===== src/rtl/pipe_pkg.sv =====
// Shared types for the execute-stage forwarding and hazard logic.
// A tag describes one in-flight instruction's destination; a src record describes EX operands.
package pipe_pkg;

   localparam int RA_W = 4;
   localparam int VA_W = 3;
   localparam int D_W  = 32;
   localparam int VD_W = 128;

   typedef struct packed {
      logic            valid;
      logic            we;
      logic            vec;
      logic [RA_W-1:0] rd;
      logic            is_load;
   } fwd_tag_t;

   typedef struct packed {
      logic [RA_W-1:0] rs1;
      logic [RA_W-1:0] rs2;
      logic            vec1;
      logic            vec2;
   } fwd_src_t;

   // Vector addresses compare only their low VA_W bits; scalar r0 never matches.
   function automatic logic tag_match(input logic [RA_W-1:0] src,
                                      input logic            svec,
                                      input fwd_tag_t        t);
      logic addr_eq;
      addr_eq = svec ? (t.rd[VA_W-1:0] == src[VA_W-1:0]) : (t.rd == src);
      return t.valid & t.we & (t.vec == svec) & addr_eq & (svec | (src != '0));
   endfunction

endpackage


===== src/rtl/fwd_operand_sel.sv =====
// One-operand forwarding matcher and bypass mux against the MEM and WB tags.
// Scalar sources drive only the scalar output, vector sources only the vector output.
module fwd_operand_sel
   import pipe_pkg::*;
(
   input  logic [RA_W-1:0] src,
   input  logic            svec,
   input  fwd_tag_t        mem_t,
   input  fwd_tag_t        wb_t,
   input  logic [D_W-1:0]  mem_result,
   input  logic [VD_W-1:0] mem_vresult,
   input  logic [D_W-1:0]  wb_result,
   input  logic [VD_W-1:0] wb_vresult,
   output logic            fwd,
   output logic [D_W-1:0]  data,
   output logic [VD_W-1:0] vdata
);

   logic hit_mem;
   logic hit_wb;

   // A load in MEM only holds its address, so it can never be a bypass source.
   assign hit_mem = tag_match(src, svec, mem_t) & ~mem_t.is_load;
   assign hit_wb  = tag_match(src, svec, wb_t);

   always_comb begin
      fwd   = 1'b0;
      data  = '0;
      vdata = '0;
      if (hit_mem) begin
         fwd = 1'b1;
         if (svec) vdata = mem_vresult;
         else      data  = mem_result;
      end else if (hit_wb) begin
         fwd = 1'b1;
         if (svec) vdata = wb_vresult;
         else      data  = wb_result;
      end
   end

endmodule


===== src/rtl/fwd_hazard_unit.sv =====
// Operand forwarding and load-use hazard unit feeding the execute stage.
// Keeps a shadow tag pipeline for EX/MEM/WB and stalls decode one cycle on load-use.
module fwd_hazard_unit
   import pipe_pkg::*;
#(
   parameter int CNT_W = 16
) (
   input  logic             clk,
   input  logic             rst_n,
   input  logic             id_valid,
   input  logic [RA_W-1:0]  id_rs1,
   input  logic [RA_W-1:0]  id_rs2,
   input  logic             id_rs1_vec,
   input  logic             id_rs2_vec,
   input  logic [RA_W-1:0]  id_rd,
   input  logic             id_rd_vec,
   input  logic             id_we,
   input  logic             id_is_load,
   input  logic             flush,
   input  logic [D_W-1:0]   mem_result,
   input  logic [VD_W-1:0]  mem_vresult,
   input  logic [D_W-1:0]   wb_result,
   input  logic [VD_W-1:0]  wb_vresult,
   output logic             OpAForward,
   output logic             OpBForward,
   output logic [D_W-1:0]   forwarded1,
   output logic [D_W-1:0]   forwarded2,
   output logic [VD_W-1:0]  forwardedV1,
   output logic [VD_W-1:0]  forwardedV2,
   output logic             stall,
   output logic             ex_bubble,
   output logic [CNT_W-1:0] stall_cnt
);

   fwd_tag_t ex_t;
   fwd_tag_t mem_t;
   fwd_tag_t wb_t;
   fwd_src_t ex_src;

   // The load's result only exists at WB, so a dependent in decode waits one cycle.
   assign stall = id_valid & ~flush & ex_t.is_load &
                  (tag_match(id_rs1, id_rs1_vec, ex_t) | tag_match(id_rs2, id_rs2_vec, ex_t));

   assign ex_bubble = ~ex_t.valid;

   always_ff @(posedge clk or negedge rst_n) begin
      if (!rst_n) begin
         ex_t   <= '0;
         mem_t  <= '0;
         wb_t   <= '0;
         ex_src <= '0;
      end else begin
         wb_t  <= mem_t;
         mem_t <= ex_t;
         if (flush || stall) begin
            ex_t <= '0;
         end else begin
            ex_t   <= '{valid: id_valid, we: id_we, vec: id_rd_vec, rd: id_rd, is_load: id_is_load};
            ex_src <= '{rs1: id_rs1, rs2: id_rs2, vec1: id_rs1_vec, vec2: id_rs2_vec};
         end
      end
   end

   always_ff @(posedge clk or negedge rst_n) begin
      if (!rst_n) begin
         stall_cnt <= '0;
      end else if (stall && (stall_cnt != '1)) begin
         stall_cnt <= stall_cnt + 1'b1;
      end
   end

   fwd_operand_sel u_sel_a (
      .src         (ex_src.rs1),
      .svec        (ex_src.vec1),
      .mem_t       (mem_t),
      .wb_t        (wb_t),
      .mem_result  (mem_result),
      .mem_vresult (mem_vresult),
      .wb_result   (wb_result),
      .wb_vresult  (wb_vresult),
      .fwd         (OpAForward),
      .data        (forwarded1),
      .vdata       (forwardedV1)
   );

   fwd_operand_sel u_sel_b (
      .src         (ex_src.rs2),
      .svec        (ex_src.vec2),
      .mem_t       (mem_t),
      .wb_t        (wb_t),
      .mem_result  (mem_result),
      .mem_vresult (mem_vresult),
      .wb_result   (wb_result),
      .wb_vresult  (wb_vresult),
      .fwd         (OpBForward),
      .data        (forwarded2),
      .vdata       (forwardedV2)
   );

endmodule

===== config.mk =====
export PLATFORM = asap7
export DESIGN_NAME = fwd_hazard_unit
export DESIGN_NICKNAME = d
export VERILOG_FILES = /design/src/rtl/pipe_pkg.sv /design/src/rtl/fwd_operand_sel.sv /design/src/rtl/fwd_hazard_unit.sv
export SDC_FILE = /design/constraint.sdc
export NUM_CORES = 1
export LEC_CHECK = 0
export ABC_CLOCK_PERIOD_IN_PS = 230
export BUFFER_PORTS_ARGS = -buffer_cell BUFx2_ASAP7_75t_R
export CAP_MARGIN = 20
export CORE_AREA = 1 1 22.6 22.8
export CORNER = BC
export DETAILED_ROUTE_END_ITERATION = 7
export DIE_AREA = 0 0 23.6 23.8
export PLACE_DENSITY_LB_ADDON = 0.3
export SLEW_MARGIN = 30
export SYNTH_ARGS = -nofsm -noshare
export SYNTH_HDL_FRONTEND = slang
export SYNTH_SLANG_ARGS = --single-unit

===== constraint.sdc =====
# times in ps, capacitances in fF
create_clock -name clk -period 230 [get_ports clk]
set_input_delay 11.5 -clock clk [delete_from_list [all_inputs] [get_ports clk]]
set_output_delay 11.5 -clock clk [all_outputs]
set_load 0.5 [all_outputs]

==> run metrics, run 1 <==
status=complete, but fails checks; failing checks=setup timing; Hold Startpoint=id_valid; Inst Count DP=1535; Post-synth top flop=DFFASRHQNx1; H-tree depth=2; share of cells above drive strength 1=0.6349; nets=1789; M4 usage=0.1202; grt ovf=0; M2 wire length=2092 um; Flop pwr share=0.298; worst reg2reg path startpoint=stall_cnt[3]$_DFFE_PN0P_; Via density=8.561; Worst path top cell family by delay=simple AND/OR/NAND/NOR gates; grt M3 use=0.2239; peak supply drop=3.754 mV; Yosys warning count=1; kind of critical path=register to output port; Post-DP Area=139.6 um2; Mapped Area=83.69 um2; post-DP HPWL=5565 um; slew margin rel.=0.2998; Synth async-reset ratio=1.000; switching power=0.0003159 W; die area=561.7 um2; synth unique cells=37; Max Fclk=3.408 GHz; Worst path slowest cell=DFFASRHQNx1; WL/cell=4.285 um; max-slew violations=0; n_diodes=0; Port Buffers=680; largest net degree at the start of global routing=130; FF+latch count, synth=49; global placement routability congestion=0.7112; Internal=0.0005726 W; residual DRC count=0; crit start category=register; I/O pins=681; vias in the first global route=12030; Clock Pin Slew Worst Setup and Hold Paths=14 ps; final worst slack=-63.39 ps; slowest stage delay, CP=46 ps; clock share of power=0.274; class of the worst hold path=primary input to register; first-pass GRT wire length=8881 um; Avg Inst Size Synth=0.1251 um2; CTS root buf=BUFx8; number of antenna-violating nets in the routed design=0; Comb pwr share=0.427; final setup vio count=329; Critical path origin=mem_t[2]$_DFF_PN0_; Final Cycle Share=1.276; Die X=23.60 um; Lkg Pwr=118.7 nW; Final Critical Period=293.4 ps; Switching Fraction=0.3555; CP arrival=282 ps; DRT Pass-1 Iters=5; Final Hold Viols=0; M2 usage=0.2607; TritonCTS clock tree=built; RSZ-0062 raised after global routing=true; CTS Buf Count=5; CP max FO=45; PwrDens=5709 nW/um2; Least-Margin Pin Slew=224.1 ps; row count=80; Worst setup EP type=output port; Die Ht=23.80 um; Worst-Skew Late Latency=38 ps; busiest metal layer after global routing=M2; synthesized instance count=669; sequential area share after synthesis=0.2220; Clock Path Buffers=2; critical path required time=219 ps; R2R Setup Slk=-12 ps; Cell Count, Final, Fillers Out=1609; M4 Wirelength=1442 um; cells along the critical path=BUFx3 > XOR2x2 > OR4x1 > OR3x1 > AND2x4 > BUFx10 > AO32x1 > BUFx2; M3 wire len=2592 um; max-cap check violation count=0; crit path buf inv count=3; area growth from synthesis to layout=85.98%; WL final=6894 um; clk sinks=49; Total GRT Usage=0.1356; Setup Skew=2.252 ps; pre-CTS setup slack=-28.92 ps; Core ar.=465.4 um2; Initial Utilization=0.1798; Initial DRC Count=572; Fill cells=2327; fin area=155.6 um2; via count=13780
## sequential cells by signal (all words and copies together) (netlist names)
signal and count:
stall_cnt 16, ex_src 10, ex_t 8, mem_t 8, wb_t 7
## routing by layer
metal	vias to the layer above	part of all wire
M1	4420	-
M7	-	0
M5	50	0.089
M2	6905	0.30
M3	1909	0.38
M6	2	0.022
M4	489	0.21
## through the flow
stage | hold WS (ps) | utilization | setup TNS (ps) | power, W
floorplan | -5.404 | - | 0 | 0.0004181
global placement | 25.76 | 0.2999 | -5093 | 0.0006272
detailed placement | 25.82 | 0.2999 | -5717 | 0.0006271
CTS | 0.6911 | 0.3276 | -16806 | 0.0008843
global route | 0.4363 | 0.3344 | -20120 | 0.0009122
finish | 1.084 | 0.3344 | -17427 | 0.0008886
## cell usage in the layout (no fill, tap or decap), types with 8 or more instances in the layout
cell         count
AND3x1           8
OA21x2          12
BUFx12f         33
INVx1           44
AND2x2           8
NOR2x1          10
TIEHIx1         49
BUFx6f          29
BUFx2          553
XOR2x2          12
OR3x1           16
DFFASRHQNx1     49
BUFx3          211
AO32x1         320
XNOR2x2         13
## cell families after synthesis
| logic type | share of synthesized area |
|---|---|
| and+or+nand+nor | 0.09094 |
| xor gates and xnor gates | 0.05836 |
| AOI/OAI and AO/OA | 0.4889 |
| DFF | 0.2220 |
| buffers and inverters | 0.1394 |
| other | 0.0005226 |
## layout make-up
| cell class | instances | area [um2] | area share |
|---|---|---|---|
| Tap cell | 160 | 4.666 | 0.02998 |
| Timing Repair Buffer | 832 | 72.51 | 0.4659 |
| Multi-Input combinational cell | 462 | 54.28 | 0.3488 |
| Clock buffer | 6 | 1.108 | 0.007119 |
| Clock inverter | 2 | 0.1458 | 0.0009368 |
| Tie cell | 49 | 2.143 | 0.01377 |
| Inverter | 49 | 2.216 | 0.01424 |
| Sequential cell | 49 | 18.57 | 0.1193 |
## Yosys cell counts (2+ instances only)
library cell,instances,area share
AND3x1,9,0.0094
OR3x1,16,0.017
AND4x1,5,0.0061
AND3x2,3,0.0037
NOR2x1,10,0.010
DFFASRHQNx1,49,0.22
OA21x2,12,0.015
OR4x2,3,0.0042
BUFx3,12,0.013
AND4x2,3,0.0042
XNOR2x2,13,0.025
XNOR2x1,5,0.010
BUFx6f,15,0.026
OA31x2,2,0.0052
OA211x2,3,0.0042
OR2x2,4,0.0042
OAI21x1,2,0.0028
NAND2x1,3,0.0031
AND2x2,12,0.013
XOR2x2,12,0.023
INVx2,3,0.0021
AO32x1,320,0.45
INVx1,46,0.024
AO21x1,5,0.0052
AND5x1,4,0.0056
OR4x1,2,0.0024
BUFx2,82,0.071
AOI21x1,5,0.0070
## final timing paths
path | endpoint | cells after the start
setup / recovery | forwardedV2[55] | 8
hold / removal | ex_t[7]$_DFF_PN0_ | 3
setup reg to reg | stall_cnt[9]$_DFFE_PN0P_ | 6
hold reg to reg | wb_t[7]$_DFF_PN0_ | 1
max in group asynchronous | wb_t[5]$_DFF_PN0_ | 1
min in group asynchronous | stall_cnt[11]$_DFFE_PN0P_ | 1
## repair_timing
item,in CTS,in global routing
pin swaps,80,70
cloned,23,6
endpoints found under the hold margin,10,0
endpoints found under the setup margin,326,336
gates resized for setup,196,71
setup buffers,17,5
hold buffers,17,0
## power by group through the flow
stage	clock network [W]	logic, W	registers (W)
after detailed placement	0	0.000356	0.000271
after CTS	0.000248	0.000371	0.000265
after global routing	0.000255	0.000391	0.000266
final	0.000244	0.000380	0.000265
after global placement	0	0.000356	0.000271
after floorplan	0	0.000147	0.000271
## worst register-to-register path: stages (launching register included)
cell and delay [ps]:
DFFASRHQNx1 44, OR4x2 35, OR5x1 37, OR3x1 22, OA211x2 42, AND3x1 27, XNOR2x2 22
No activity file was read; power rests on OpenSTA's default activity.
==> run 2, diff against run 1 <==
- SKIP_LAST_GASP: unset -> 1
- TNS_END_PERCENT: unset -> 20
==> run 2 against run 1 <==
The run still ends with setup timing unresolved. Non-clock buffer count is 26 lower. Via count is 2.3% lower. Register-to-register slack about the same. Sequential power about the same. Global-route usage shrank 0.34 points. Setup slack better by 0.95 ps. Combinational power is 2% lower.
==> run metrics, run 2 (same netlist as run 1, synthesis figures left out) <==
final hold slack=1.085 ps; via count=13460; CP max FO=45; most common cell after layout, fill and taps aside=BUFx2; PwrDens=6007 nW/um2; n_diodes=0; number of antenna-violating nets in the routed design=0; max reg flops=16; Lkg Pwr=104.1 nW; Die Ht=23.80 um; Final Critical Period=292.4 ps; final setup vio count=329; peak supply drop=3.769 mV; Internal=0.0005695 W; switching power=0.0003137 W; Die X=23.60 um; CTS Buf Count=5; Inst Count DP=1535; Switching Fraction=0.3551; grt ovf=0; Port Buffers=680; Worst setup EP type=output port; clk sinks=49; Clock Path Buffers=2; critical path required time=219 ps; max-cap check violation count=0; residual DRC count=0; RSZ-0062 raised after global routing=true; Worst path slowest cell=DFFASRHQNx1; DRT Pass-1 Iters=6; I/O pins=681; Comb pwr share=0.424; Least-Margin Pin Slew=233.1 ps; slew margin rel.=0.2715; Via density=8.508; Setup Skew=2.332 ps; nets=1762; Initial DRC Count=511; largest registers=stall_cnt (16), ex_src (10); status=complete, but fails checks; Core ar.=465.4 um2; Max Fclk=3.420 GHz; cells along the critical path=BUFx3 > XOR2x2 > OR4x1 > OR3x1 > AND2x4 > BUFx6f > AO32x1 > BUFx2; Worst-Skew Late Latency=38 ps; die area=561.7 um2; Initial Utilization=0.1798; TritonCTS clock tree=built; largest reg by FF count=stall_cnt; Tot Pwr=0.0008833 W; share of cells above drive strength 1=0.6273; Total GRT Usage=0.1322; commonest cells after routing, fill and taps aside=BUFx2 (672), AO32x1 (320), BUFx3 (93); global placement routability congestion=0.7112; Final Hold Viols=0; row count=80; kind of critical path=register to output port; slowest stage delay, CP=47 ps; clock share of power=0.276; final worst slack=-62.44 ps; WL final=6670 um; class of the worst hold path=primary input to register; H-tree depth=2; vias in the first global route=11840; crit start category=register; Flop pwr share=0.300; largest net degree at the start of global routing=130; max-slew violations=0; Cell Count, Final, Fillers Out=1582; post-DP HPWL=5565 um; area growth from synthesis to layout=75.71%; CTS root buf=BUFx8; WL/cell=4.216 um; failing checks=setup timing; Final Cycle Share=1.271; Clock Pin Slew Worst Setup and Hold Paths=14 ps; first-pass GRT wire length=8682 um; CP arrival=281 ps
## run 2: cell types whose count changed in the layout (fill, tap and decap cells not counted), sizes merged
cell and change:
BUF -26, AND2 -1
## run 2: stage by stage
stage,util,worst slack [ps],instance area [um2],setup TNS (ps)
4_1_cts,0.3131,-61.88,145.7,-17198
3_5_place_dp,0.2999,-28.92,139.6,-5717
3_3_place_gp,0.2999,-25.66,139.6,-5093
5_1_grt,0.3160,-67.99,147.1,-20093
2_1_floorplan,-,1.384,85.79,0
6_report,0.3160,-62.44,147.1,-17315
## run 2: area by class of cell
cell class	count	area (um2)
Fill cell	2374	318.3
Timing Repair Buffer	806	64.27
Multi-Input combinational cell	461	53.93
Sequential cell	49	18.57
Tap cell	160	4.666
Inverter	49	2.216
Tie cell	49	2.143
Clock buffer	6	1.108
Clock inverter	2	0.1458
## run 2: critical path: cells and delay by family (launching register included)
kind,cells,cell delay [ps]
buf+inv,3,56
compound gates,1,33
flops,1,47
simple gates,3,74
xor+xnor,1,18
## run 2: per-layer routing
| layer | track usage | routed length [um] |
|---|---|---|
| M6 | 0.01854 | 107 |
| M7 | 0 | 0 |
| M4 | 0.1230 | 1498 |
| M2 | 0.2556 | 2012 |
| M3 | 0.2164 | 2467 |
| M5 | 0.05651 | 584 |
## run 2: power groups by stage
stage | sequential (W) | clock, W | combinational [W]
2_1_floorplan | 0.000271 | 0 | 0.000147
3_3_place_gp | 0.000271 | 0 | 0.000356
3_5_place_dp | 0.000271 | 0 | 0.000356
4_1_cts | 0.000265 | 0.000248 | 0.000367
5_1_grt | 0.000266 | 0.000256 | 0.000386
6_report | 0.000265 | 0.000244 | 0.000374
## run 2: final timing paths
check | start | endpoint | slack [ps] | depth (start not counted)
min | id_valid | ex_t[7]$_DFF_PN0_ | 1 | 3
max in group asynchronous | rst_n | ex_t[5]$_DFF_PN0_ | 193 | 1
min reg2reg | mem_t[7]$_DFF_PN0_ | wb_t[7]$_DFF_PN0_ | 33 | 1
max reg2reg | stall_cnt[3]$_DFFE_PN0P_ | stall_cnt[9]$_DFFE_PN0P_ | -12 | 6
max | mem_t[2]$_DFF_PN0_ | forwardedV2[55] | -62 | 8
min in group asynchronous | rst_n | stall_cnt[11]$_DFFE_PN0P_ | 3 | 1
## run 2: repair_timing
action	CTS	global route
pin swaps	27	11
setup buffers	8	3
hold buffers	17	0
endpoints found under the setup margin	326	336
endpoints found under the hold margin	10	0
gates resized for setup	52	21
gates cloned	9	3
==> run 3, diff against run 2 <==
--- a/config.mk
+++ b/config.mk
@@ -6,11 +6,11 @@
 export NUM_CORES = 1
 export LEC_CHECK = 0
-export ABC_CLOCK_PERIOD_IN_PS = 230
+export ABC_CLOCK_PERIOD_IN_PS = 300
 export BUFFER_PORTS_ARGS = -buffer_cell BUFx2_ASAP7_75t_R
 export CAP_MARGIN = 20
-export CORE_AREA = 1 1 22.6 22.8
+export CORE_AREA = 1 1 22 22.2
 export CORNER = BC
 export DETAILED_ROUTE_END_ITERATION = 7
-export DIE_AREA = 0 0 23.6 23.8
+export DIE_AREA = 0 0 23 23.2
 export PLACE_DENSITY_LB_ADDON = 0.3
 export SKIP_LAST_GASP = 1
==> constraint.sdc (replaced) <==
# times in ps, capacitances in fF
create_clock -name clk -period 300 [get_ports clk]
set_input_delay 15 -clock clk [delete_from_list [all_inputs] [get_ports clk]]
set_output_delay 15 -clock clk [all_outputs]
set_load 5 [all_outputs]
==> run 3 against run 2 <==
The flow finishes with violations (hold timing, setup timing). Setup slack better by 37 ps. First-iteration DRC count up 24%. Design area down 1.6%. Final cell count down 2.7%. Sequential cell count unchanged. Register-to-register slack better by 58 ps. Critical path depth down 2. Via count down 1.1%. Sequential power down 23%. Worst hold slack worse by 4.5 ps. Non-clock buffer count down 41. Sequential share of layout area up 0.20 points.
==> run metrics, run 3 (same netlist as run 1, synthesis figures left out) <==
status=complete, but fails checks; failing checks=hold timing, setup timing; largest net degree at the start of global routing=130; final worst slack=-25.33 ps; grt ovf=0; fin area=144.7 um2; pre-CTS setup slack=20.13 ps; number of antenna-violating nets in the routed design=0; largest reg by FF count=stall_cnt; setup tns final=-2838 ps; Reg-to-Reg End=ex_src[1]$_DFFE_PN0N_; Lkg Pwr=102.5 nW; Final Critical Period=325.3 ps; TritonCTS clock tree=built; Die Ht=23.20 um; slew margin rel.=0.3393; WL/cell=4.151 um; Setup Skew=3.487 ps; R2R Setup Slk=47 ps; max-slew violations=0; M2 usage=0.2627; Final Hold Viols=9; Worst-Skew Late Latency=44 ps; Fill cells=2153; grt M3 use=0.2017; CTS root buf=BUFx4; final hold slack=-3.386 ps; via count=13310; commonest cells after routing, fill and taps aside=BUFx2 (614), AO32x1 (320), BUFx3 (112); Port Buffers=680; M3 wire len=2299 um; flip-flop and latch area=18.57 um2; n_diodes=0; Initial DRC Count=632; CTS Buf Count=5; die area=533.6 um2; final setup vio count=257; Worst setup EP type=output port; kind of critical path=register to output port; Clock Pin Slew Worst Setup and Hold Paths=22 ps; RSZ-0062 raised after global routing=true; Core ar.=441.2 um2; busiest metal layer after global routing=M2; row count=78; Max Fclk=3.074 GHz; I/O pins=681; Total GRT Usage=0.1292; first-pass GRT wire length=8181 um; Die X=23 um; H-tree depth=2; Critical path origin=ex_src[0]$_DFFE_PN0N_; area of the multi-input gates=54.49 um2; Clock Path Buffers=2; R2R cell count=6; global placement routability congestion=0.6993; M4 Wirelength=1400 um; share of cells above drive strength 1=0.6171; largest registers=stall_cnt (16), ex_src (10); clk sinks=49; Post-DP Area=133.7 um2; M2 wire length=2073 um; vias in the first global route=11330; max reg flops=16; Final Cycle Share=1.084; DRT Pass-1 Iters=6; critical path required time=285 ps; residual DRC count=0; area growth from synthesis to layout=72.93%; Least-Margin Pin Slew=211.4 ps; CP arrival=310 ps; M4 usage=0.1248; nets=1724; CP max FO=84; worst reg2reg path startpoint=ex_t[2]$_DFF_PN0_; Initial Utilization=0.1897; PwrDens=4399 nW/um2; max-cap check violation count=0; crit start category=register; critical path endpoint=forwardedV2[35]; Via density=8.643; class of the worst hold path=primary input to asynchronous set/reset pin; peak supply drop=2.436 mV; WL final=6393 um; post-DP HPWL=5030 um; most common cell after layout, fill and taps aside=BUFx2
-- run 3: how the worst min path moves through the flow --
stage          startpoint                        to  cells past startpoint
6_report            rst_n  stall_cnt[3]$_DFFE_PN0P_                      1
5_1_grt        id_rs1_vec     ex_src[1]$_DFFE_PN0N_                      3
4_1_cts        id_rs2_vec     ex_src[0]$_DFFE_PN0N_                      3
3_5_place_dp     id_rd[2]         ex_t[3]$_DFF_PN0_                      2
3_3_place_gp     id_rd[3]         ex_t[4]$_DFF_PN0_                      2
2_1_floorplan       rst_n     ex_src[0]$_DFFE_PN0N_                      0
-- run 3: report_power, final --
group / leakage (nW) / switching [W] / internal [W]
clock network: 0.625 / 0.0000785 / 0.0000612
logic: 96.2 / 0.000152 / 0.000141
registers: 5.64 / 0.0000110 / 0.000193
-- run 3: stage by stage --
step / instances / power, W / utilization / hold slack [ps]
finish: 1540 / 0.0006367 / 0.3280 / -3.386
global route: 1540 / 0.0006540 / 0.3280 / 0.8265
CTS: 1520 / 0.0006255 / 0.3191 / 0.8519
detailed placement: 1471 / 0.0004703 / 0.3029 / 29.32
global placement: 1471 / 0.0004696 / 0.3029 / 29.43
floorplan: 717 / 0.0003284 / - / -1.904
-- run 3: critical path, stage by stage (launching register included) --
cell	delay [ps]
DFFASRHQNx1	48
BUFx3	17
INVx3	10
BUFx6f	18
BUFx16f	40
AO32x1	37
BUFx2	21
-- run 3: timing repair --
action / CTS / global route
cloned: 8 / 12
hold buffers: 21 / 0
setup buffers: 12 / 7
endpoints found under the hold margin: 11 / 0
pin swaps: 12 / 61
gates resized for setup: 98 / 64
endpoints found under the setup margin: 304 / 320
-- run 3: routing by layer --
layer,vias to the layer above,part of all wire
M7,-,0
M6,0,0.0044
M5,23,0.092
M4,485,0.22
M3,1867,0.36
M2,6641,0.32
M1,4294,-
-- run 3: area by class of cell --
cell class                 instances  share of cell area
sequential                        49              0.1283
clock inverter                     1           0.0005037
inverter                          49             0.01541
tap                              156             0.03143
tie                               49             0.01481
multi-input combinational        464              0.3765
timing repair buffer             765              0.4278
clock buffer                       7            0.005239
